[src/rtl/pulse_train_gen_pkg.sv]
// Shared types and helpers for the pulse train generator.
package pulse_train_gen_pkg;

    typedef enum logic [1:0] {
        IDLE = 2'd0,
        HIGH = 2'd1,
        GAP  = 2'd2
    } state_e;

    localparam int unsigned MIN_LEN = 1;

    function automatic int unsigned eff_len(input int unsigned len);
        return (len < MIN_LEN) ? MIN_LEN : len;
    endfunction

endpackage

[src/rtl/sat_updown_cnt.sv]
// Saturating up/down counter with clear and a registered overflow pulse.
module sat_updown_cnt #(
    parameter int W = 3
) (
    input  logic         clk,
    input  logic         rst_n,
    input  logic         inc_i,
    input  logic         dec_i,
    input  logic         clr_i,
    output logic [W-1:0] count_o,
    output logic         full_o,
    output logic         ovf_o
);

    localparam logic [W-1:0] MAX = '1;

    logic [W-1:0] cnt_q, cnt_d;
    logic         ovf_q, ovf_d;

    always_comb begin
        cnt_d = cnt_q;
        ovf_d = 1'b0;
        if (clr_i) begin
            cnt_d = '0;
        end else if (inc_i && !dec_i) begin
            if (cnt_q == MAX) ovf_d = 1'b1;
            else              cnt_d = cnt_q + 1'b1;
        end else if (dec_i && !inc_i && cnt_q != '0) begin
            cnt_d = cnt_q - 1'b1;
        end
    end

    always_ff @(posedge clk or negedge rst_n) begin
        if (!rst_n) begin
            cnt_q <= '0;
            ovf_q <= 1'b0;
        end else begin
            cnt_q <= cnt_d;
            ovf_q <= ovf_d;
        end
    end

    assign count_o = cnt_q;
    assign full_o  = (cnt_q == MAX);
    assign ovf_o   = ovf_q;

endmodule

[src/rtl/pulse_train_gen.sv]
// Converts trigger pulses into timed high pulses with a minimum low gap,
// queueing triggers that arrive while a pulse train is in progress.
module pulse_train_gen
    import pulse_train_gen_pkg::*;
#(
    parameter int LEN_W  = 8,
    parameter int PEND_W = 3
) (
    input  logic              clk,
    input  logic              rst_n,
    input  logic              en,
    input  logic              trig,
    input  logic [LEN_W-1:0]  high_len,
    input  logic [LEN_W-1:0]  gap_len,
    output logic              signal_out,
    output logic              busy,
    output logic [PEND_W-1:0] pending,
    output logic              done,
    output logic              overflow
);

    state_e           state_q, state_d;
    logic [LEN_W-1:0] cnt_q, cnt_d;
    logic             so_q, so_d;
    logic             done_q, done_d;
    logic             start, consume;
    logic             inc, full_unused;
    logic [LEN_W-1:0] high_m1, gap_m1;

    assign high_m1 = LEN_W'(eff_len(32'(high_len)) - 1);
    assign gap_m1  = LEN_W'(eff_len(32'(gap_len)) - 1);

    always_comb begin
        state_d = state_q;
        cnt_d   = cnt_q;
        so_d    = so_q;
        done_d  = 1'b0;
        start   = 1'b0;
        consume = 1'b0;
        unique case (state_q)
            IDLE: start = en && trig;
            HIGH: begin
                if (cnt_q == '0) begin
                    state_d = GAP;
                    so_d    = 1'b0;
                    done_d  = 1'b1;
                    cnt_d   = gap_m1;
                end else begin
                    cnt_d = cnt_q - 1'b1;
                end
            end
            GAP: begin
                if (cnt_q == '0) begin
                    // A trigger landing exactly at gap expiry with an empty
                    // queue starts directly instead of stranding in IDLE.
                    consume = en && (pending != '0);
                    start   = consume || (en && trig);
                    state_d = IDLE;
                end else begin
                    cnt_d = cnt_q - 1'b1;
                end
            end
            default: state_d = IDLE;
        endcase
        if (start) begin
            state_d = HIGH;
            so_d    = 1'b1;
            cnt_d   = high_m1;
        end
    end

    assign inc = en && trig && !(start && !consume);

    always_ff @(posedge clk or negedge rst_n) begin
        if (!rst_n) begin
            state_q <= IDLE;
            cnt_q   <= '0;
            so_q    <= 1'b0;
            done_q  <= 1'b0;
        end else begin
            state_q <= state_d;
            cnt_q   <= cnt_d;
            so_q    <= so_d;
            done_q  <= done_d;
        end
    end

    sat_updown_cnt #(.W(PEND_W)) u_pend (
        .clk     (clk),
        .rst_n   (rst_n),
        .inc_i   (inc),
        .dec_i   (consume),
        .clr_i   (!en),
        .count_o (pending),
        .full_o  (full_unused),
        .ovf_o   (overflow)
    );

    assign signal_out = so_q;
    assign busy       = (state_q != IDLE);
    assign done       = done_q;

endmodule

[config.mk]
export PLATFORM = asap7
export DESIGN_NAME = pulse_train_gen
export DESIGN_NICKNAME = d
export VERILOG_FILES = /design/src/rtl/pulse_train_gen_pkg.sv /design/src/rtl/sat_updown_cnt.sv /design/src/rtl/pulse_train_gen.sv
export SDC_FILE = /design/constraint.sdc
export NUM_CORES = 1
export LEC_CHECK = 0
export BUFFER_PORTS_ARGS = -buffer_cell BUFx2_ASAP7_75t_R
export CELL_PAD_IN_SITES_DETAIL_PLACEMENT = 2
export CELL_PAD_IN_SITES_GLOBAL_PLACEMENT = 2
export CORE_MARGIN = 3
export CORE_UTILIZATION = 32
export CORNER = BC
export CTS_CLUSTER_DIAMETER = 40
export CTS_CLUSTER_SIZE = 8
export DETAILED_ROUTE_END_ITERATION = 8
export GPL_TIMING_DRIVEN = 0
export PLACE_DENSITY = 0.85
export SLEW_MARGIN = 20
export SYNTH_ARGS = -nofsm -noshare
export SYNTH_HDL_FRONTEND = slang
export SYNTH_SLANG_ARGS = --single-unit
[constraint.sdc]
# times in ps, capacitances in fF
create_clock -name clk -period 370 [get_ports clk]
set_clock_uncertainty 10 [all_clocks]
set_input_delay 55.5 -clock clk [delete_from_list [all_inputs] [get_ports clk]]
set_output_delay 55.5 -clock clk [all_outputs]
set_load 10 [all_outputs]
==> metrics.md, run 1 <==
| Metric | Value |
|---|---|
| CTS buffer count | 3 |
| Slew @ Worst Pin | 58.7 ps |
| Endpoints failing setup | 0 |
| Lkg Pwr | 13.4 nW |
| Grt ovf | 0 |
| Hold crit path type | input port to async pin |
| CP max FO | 9 |
| Ant diodes | 0 |
| Crit path buf inv count | 1 |
| Min Tclk post-route | 230 ps |
| Fin crit share | 62.1% |
| Comb pwr share | 54.9% |
| Clock latency on the worst-skew pair | 33 ps |
| Syn Std Cell Area | 20.3 um^2 |
| Setup bufs post-CTS | 0 |
| Sw frac | 41.2% |
| First-pass GRT wire length | 822 um |
| CTS-repair resized insts | 0 |
| Worst-path cell chain | AND5x2 > AO21x2 > AND3x1 > BUFx3 > OA211x2 > AO221x1 |
| Core Area | 60.0 um^2 |
| Die height | 14.0 um |
| Reg2reg path depth | 6 |
| Async S/R FF share, synth | 100% |
| Count of cell types in the netlist | 34 |
| CTS Root Cell | BUFx2 |
| Clk buf depth | 2 |
| Req. time, crit path | 383 ps |
| Cells after Synth | 160 |
| Internal reg-to-reg setup slack | 140 ps |
| Largest cells by area after synthesis | DFFASRHQNx1 30%, OR3x1 6.5%, AND3x1 5.2%, AO21x1 5.2%, INVx1 4.7% |
| Flop pwr share | 32.9% |
| Vias | 1,624 |
| Clock sinks | 16 |
| Fmax | 4350 MHz |
| Pins over their slew limit | 0 |
| DRC Markers | 0 |
| R2R Path Start | cnt_q[0] |
| # nets final | 226 |
| Prevailing post-synth register cell | DFFASRHQNx1 |
| P&R area growth vs syn | 22.5% |
| Total Routed Length | 518 um |
| Cts-stage hold buffer count | 0 |
| Crit-path leading delay family | simple AND/OR/NAND/NOR gates |
| Slowest stage delay, CP | 61 ps |
| Post-DP HPWL | 431 um |
| Drt first-iter violations | 56 |
| Largest net degree at the start of global routing | 17 |
| Die W | 14.0 um |
| Pwr Density | 14,700 nW/um^2 |
| Final hold viol count | 0 |
| RSZ-0062 raised after global routing | no |
| TritonCTS clock tree | built |
| Row count | 28 |
| Slew margin rel. | 81.7% |
| CP arrival | 243 ps |
| Final GP Congestion | 0.539 |
| Count leader, synth | INVx1 |
| Via density | 6.22 |
| IO buf count | 26 |
| # IOs | 27 |
| Setup TNS Final | 0 ps |
| Maximum resistive drop on vdd | 0.00236 V |
| Placed cell area | 24.5 um^2 |
| Clock power frac | 12.3% |
| Clock transition at path regs | 22 ps |
| CTS H-tree depth | 1 |
| Vias in the first global route | 1,622 |
| Share of cells above drive strength 1 | 35.1% |
| Slowest cell on the critical path | DFFASRHQNx1 |
| Initial Util | 33.8% |
| Synth top area share | 29.9% |
| Cell accounting for the most synthesized area | DFFASRHQNx1 |
| DR WL/cell | 1.98 um |
| Number of detailed-route iterations in the first pass | 4 |
| Reg2Reg Capture Point | cnt_q[0] |
| P_int | 0.000216 W |
| WS Path Type | flip-flop to flip-flop |
| Sequential fraction of the synthesis area | 29.9% |
| Max_cap viols | 0 |
| Die area | 195 um^2 |
| Synth Register Bits | 16 |
| Yosys Warn Count | 1 |
| Design area | 24.9 um^2 |
| Commonest cells in the netlist | 22 x INVx1, 16 x DFFASRHQNx1, 15 x OR3x1 |
| Syn_area_per_cell | 0.127 um^2 |
| Post-route ant nets | 0 |
| Status | finished, final reports clean |
| Net Sw Power | 0.000151 W |
| Critical Path End Type | flip-flop |
| Gr usage total | 3.23% |
| Startpoint class of the critical path | flip-flop |
## worst register-to-register path, stage by stage (launching register included)
cell,delay [ps]
DFFASRHQNx1,61
AND5x2,45
AO21x2,26
AND3x1,20
BUFx3,19
OA211x2,23
AO221x1,15
## state kept, by name, indices dropped and copies added (netlist names)
name	cells
cnt_q	8
done	1
signal_out	1
state_q	2
u_pend.count_o	3
u_pend.ovf_o	1
## cells by family after synthesis
kind of cell | synth area share [%]
compound gates | 25.8
xor+xnor | 6.32
other cells | 0.215
buf+inv | 6.60
simple gates | 31.2
flops | 29.9
## placed cells by master (no fill, tap or decap)
cell type | synthesis | layout
AOI22x1 | 2 | 2
XNOR2x2 | 4 | 4
BUFx2 | 2 | 31
AND3x1 | 12 | 12
NAND2x1 | 4 | 4
AO21x1 | 12 | 12
AND3x2 | 1 | 1
AO21x2 | 1 | 1
BUFx6f | 1 | 1
INVx1 | 22 | 22
TIEHIx1 | 1 | 16
OR2x2 | 5 | 5
NOR3x1 | 1 | 1
OR5x1 | 3 | 3
AND2x2 | 8 | 8
AO221x1 | 2 | 2
OAI21x1 | 3 | 3
BUFx3 | 1 | 1
AO33x2 | 1 | 1
OR3x1 | 15 | 15
OA21x2 | 6 | 6
XOR2x2 | 4 | 4
NAND3x1 | 2 | 2
AOI221x1 | 2 | 2
BUFx8 | 0 | 1
NAND2x2 | 1 | 1
NOR2x1 | 7 | 7
OR4x1 | 4 | 4
AOI21x1 | 4 | 4
DFFASRHQNx1 | 16 | 16
AND5x2 | 1 | 1
AOI211x1 | 4 | 4
AO32x1 | 1 | 1
AND4x1 | 1 | 1
OA211x2 | 6 | 6
## power by group through the flow
stage | Sequential, W | Combinational (W) | Clock (W)
2_1_floorplan | 0.000118 | 0.000175 | 0
3_3_place_gp | 0.000122 | 0.000201 | 0
3_5_place_dp | 0.000122 | 0.000202 | 0
4_1_cts | 0.000121 | 0.000203 | 0.0000452
5_1_grt | 0.000123 | 0.000211 | 0.0000473
6_report | 0.000121 | 0.000201 | 0.0000450
## worst max path at each step
stage	slack, ps	startpoint	to	depth (start not counted)
after floorplan	155	cnt_q[0]	cnt_q[0]	6
after global placement	143	cnt_q[0]	cnt_q[0]	5
after detailed placement	142	cnt_q[0]	cnt_q[0]	5
after CTS	140	cnt_q[0]	cnt_q[0]	5
after global routing	135	cnt_q[0]	cnt_q[0]	6
final	140	cnt_q[0]	cnt_q[0]	6
## layout make-up
type | count | area (um^2)
multi-input combinational | 117 | 12.9
tie | 16 | 0.700
timing repair buffer | 26 | 1.90
tap | 56 | 1.63
sequential | 16 | 6.07
clock buffer | 4 | 0.394
buffer | 4 | 0.379
inverter | 22 | 0.962
fill | 397 | 35.1
## stage by stage
step / setup WS (ps) / instances / total power (W) / util [%] / hold slack [ps]
2_1_floorplan: 155 / 175 / 0.000293 / - / 27.1
3_3_place_gp: 143 / 257 / 0.000323 / 40.8 / 28.4
3_5_place_dp: 142 / 257 / 0.000324 / 40.8 / 28.8
4_1_cts: 140 / 261 / 0.000369 / 41.5 / 15.8
5_1_grt: 135 / 261 / 0.000381 / 41.5 / 14.3
6_report: 140 / 261 / 0.000367 / 41.5 / 14.6
## routing by layer
metal	track usage (%)	routed length, um
M2	6.63	197
M3	5.91	235
M4	2.20	76
M5	1.05	8
M6	0	0
M7	0	0
Power figures use the tool's default switching activity.
==> run 2, diff against run 1 <==
- clock period: 370 -> 230 ps (I/O delays scaled with it)
==> run 2 against run 1 <==
Sequential cell count is the same. Final area grew 2.2%. Highest routed layer unchanged. Critical endpoint unchanged. Critical path type unchanged. Sequential share of layout area decreased by 0.53 points. Final cell count rose by 1.9%. First-iteration DRC count up 1.8%. Via count grew 2.2%. Global-route usage about the same. Count of clock-buffer cells in the layout stayed put. Critical path depth did not move.
==> metrics.md, run 2 (synthesized netlist as in run 1, its figures left out) <==
| Metric | Value |
|---|---|
| Status | finished, final reports clean |
| Critical Path End Type | flip-flop |
| Via density | 6.24 |
| Worst-path cell chain | AND5x2 > AO21x2 > AND3x1 > BUFx3 > OA211x2 > AO221x1 |
| Reg2Reg Capture Point | cnt_q[0] |
| Most frequent cells in the layout | 32 x BUFx2, 22 x INVx1, 16 x DFFASRHQNx1, 16 x TIEHIx1, 15 x OR3x1 |
| CP arrival | 234 ps |
| Final GP Congestion | 0.539 |
| Clk buf depth | 2 |
| P&R area growth vs syn | 25.3% |
| Vias | 1,660 |
| Ant diodes | 0 |
| Initial Util | 33.8% |
| Max_cap viols | 0 |
| Fill count | 400 |
| Multi-input gate area | 13.0 um^2 |
| Min Tclk post-route | 222 ps |
| Commonest non-fill, non-tap cell in the layout | BUFx2 |
| Hold crit path type | input port to async pin |
| TritonCTS clock tree | built |
| Fmax | 4510 MHz |
| Maximum resistive drop on vdd | 0.00442 V |
| Endpoints failing setup | 0 |
| Internal reg-to-reg setup slack | 8 ps |
| Number of detailed-route iterations in the first pass | 2 |
| Grt ovf | 0 |
| Slew @ Worst Pin | 56.1 ps |
| Total Routed Length | 530 um |
| M3 WL | 245 um |
| Placed cell area | 24.5 um^2 |
| Startpoint class of the critical path | flip-flop |
| R2R Path Start | cnt_q[4] |
| DRC Markers | 0 |
| Reg area | 6.07 um^2 |
| Slew margin rel. | 82.5% |
| Pwr Density | 24,100 nW/um^2 |
| Core Area | 60.0 um^2 |
| Pins over their slew limit | 0 |
| Req. time, crit path | 242 ps |
| # IOs | 27 |
| Max FFs per register | 8 |
| Vias in the first global route | 1,630 |
| Gr usage total | 3.24% |
| RSZ-0062 raised after global routing | no |
| First-pass GRT wire length | 825 um |
| Die W | 14.0 um |
| # nets final | 231 |
| DR WL M4 | 73 um |
| Post-DP HPWL | 431 um |
| Setup TNS Final | 0 ps |
| IO buf count | 26 |
| Post-route ant nets | 0 |
| Share of cells above drive strength 1 | 37.1% |
| CTS buffer count | 3 |
| CTS Root Cell | BUFx2 |
| Final hold viol count | 0 |
| Clock sinks | 16 |
| Clock latency on the worst-skew pair | 33 ps |
| Drt first-iter violations | 57 |
| WL M2 | 202 um |
| Crit. Startpoint | cnt_q[4] |
| Die area | 195 um^2 |
| WS Path Type | flip-flop to flip-flop |
| CP max FO | 9 |
| Row count | 28 |
| Design area | 25.4 um^2 |
| Slowest stage delay, CP | 52 ps |
| Largest net degree at the start of global routing | 17 |
| Reg2reg path depth | 6 |
| Die height | 14.0 um |
| CTS H-tree depth | 1 |
| Clock transition at path regs | 21 ps |
| Lkg Pwr | 13.8 nW |
| Fin crit share | 96.5% |
| DR WL/cell | 1.99 um |
| Largest Register | cnt_q |
| Slowest cell on the critical path | DFFASRHQNx1 |
==> run 2: cell types whose count changed in the layout (fill, tap and decap cells not counted), sizes merged <==
cell	previous run	this run
BUF	34	39
==> run 2: worst max path at each step <==
stage,to,slack (ps)
floorplan,cnt_q[0],15
global placement,cnt_q[0],3
detailed placement,cnt_q[0],2
CTS,cnt_q[0],3
global route,cnt_q[0],3
finish,cnt_q[0],8
==> run 2: area by class of cell <==
| class | instances | area share, % |
|---|---|---|
| inverter | 22 | 3.78 |
| clock buffer | 4 | 1.55 |
| buffer | 4 | 1.49 |
| tap | 56 | 6.42 |
| timing repair buffer | 31 | 9.11 |
| multi-input combinational | 117 | 51.1 |
| tie | 16 | 2.75 |
| sequential | 16 | 23.8 |
==> run 2: power breakdown <==
part | switching, W | internal [W]
combinational | 0.000173 | 0.000184
sequential | 0.0000409 | 0.000143
clock | 0.0000346 | 0.0000372
total | 0.000249 | 0.000364
==> run 2: stage by stage <==
step	setup slack [ps]	total power, W	instances	utilization [%]	hold WS (ps)
final	8.04	0.000613	266	42.4	6.49
after global routing	3.20	0.000636	266	42.4	5.37
after global placement	2.60	0.000519	257	40.8	28.4
after floorplan	15.3	0.000471	175	-	7.60
after CTS	3.06	0.000599	263	41.7	6.30
after detailed placement	1.67	0.000522	257	40.8	28.8
==> run 2: metal layers <==
metal / track usage, % / vias up / share of wire (%)
M7: 0 / - / 0
M6: 0 / 0 / 0
M5: 1.05 / 0 / 1.7
M4: 2.20 / 3 / 14
M3: 6.00 / 61 / 46
M2: 6.60 / 939 / 38
M1: - / 657 / -
==> run 2: what timing repair did <==
item,CTS,global route
hold buffers,1,0
resized for setup,0,1
endpoints found under the setup margin,1,1
setup buffers,1,3
hold endpoints to repair,16,0
==> run 2: critical path, delay by kind of cell (launching register included) <==
kind	cells	cell delay [ps]
AOI/OAI and AO/OA	3	65
buffers and inverters	1	19
DFF	1	52
and+or+nand+nor	2	62
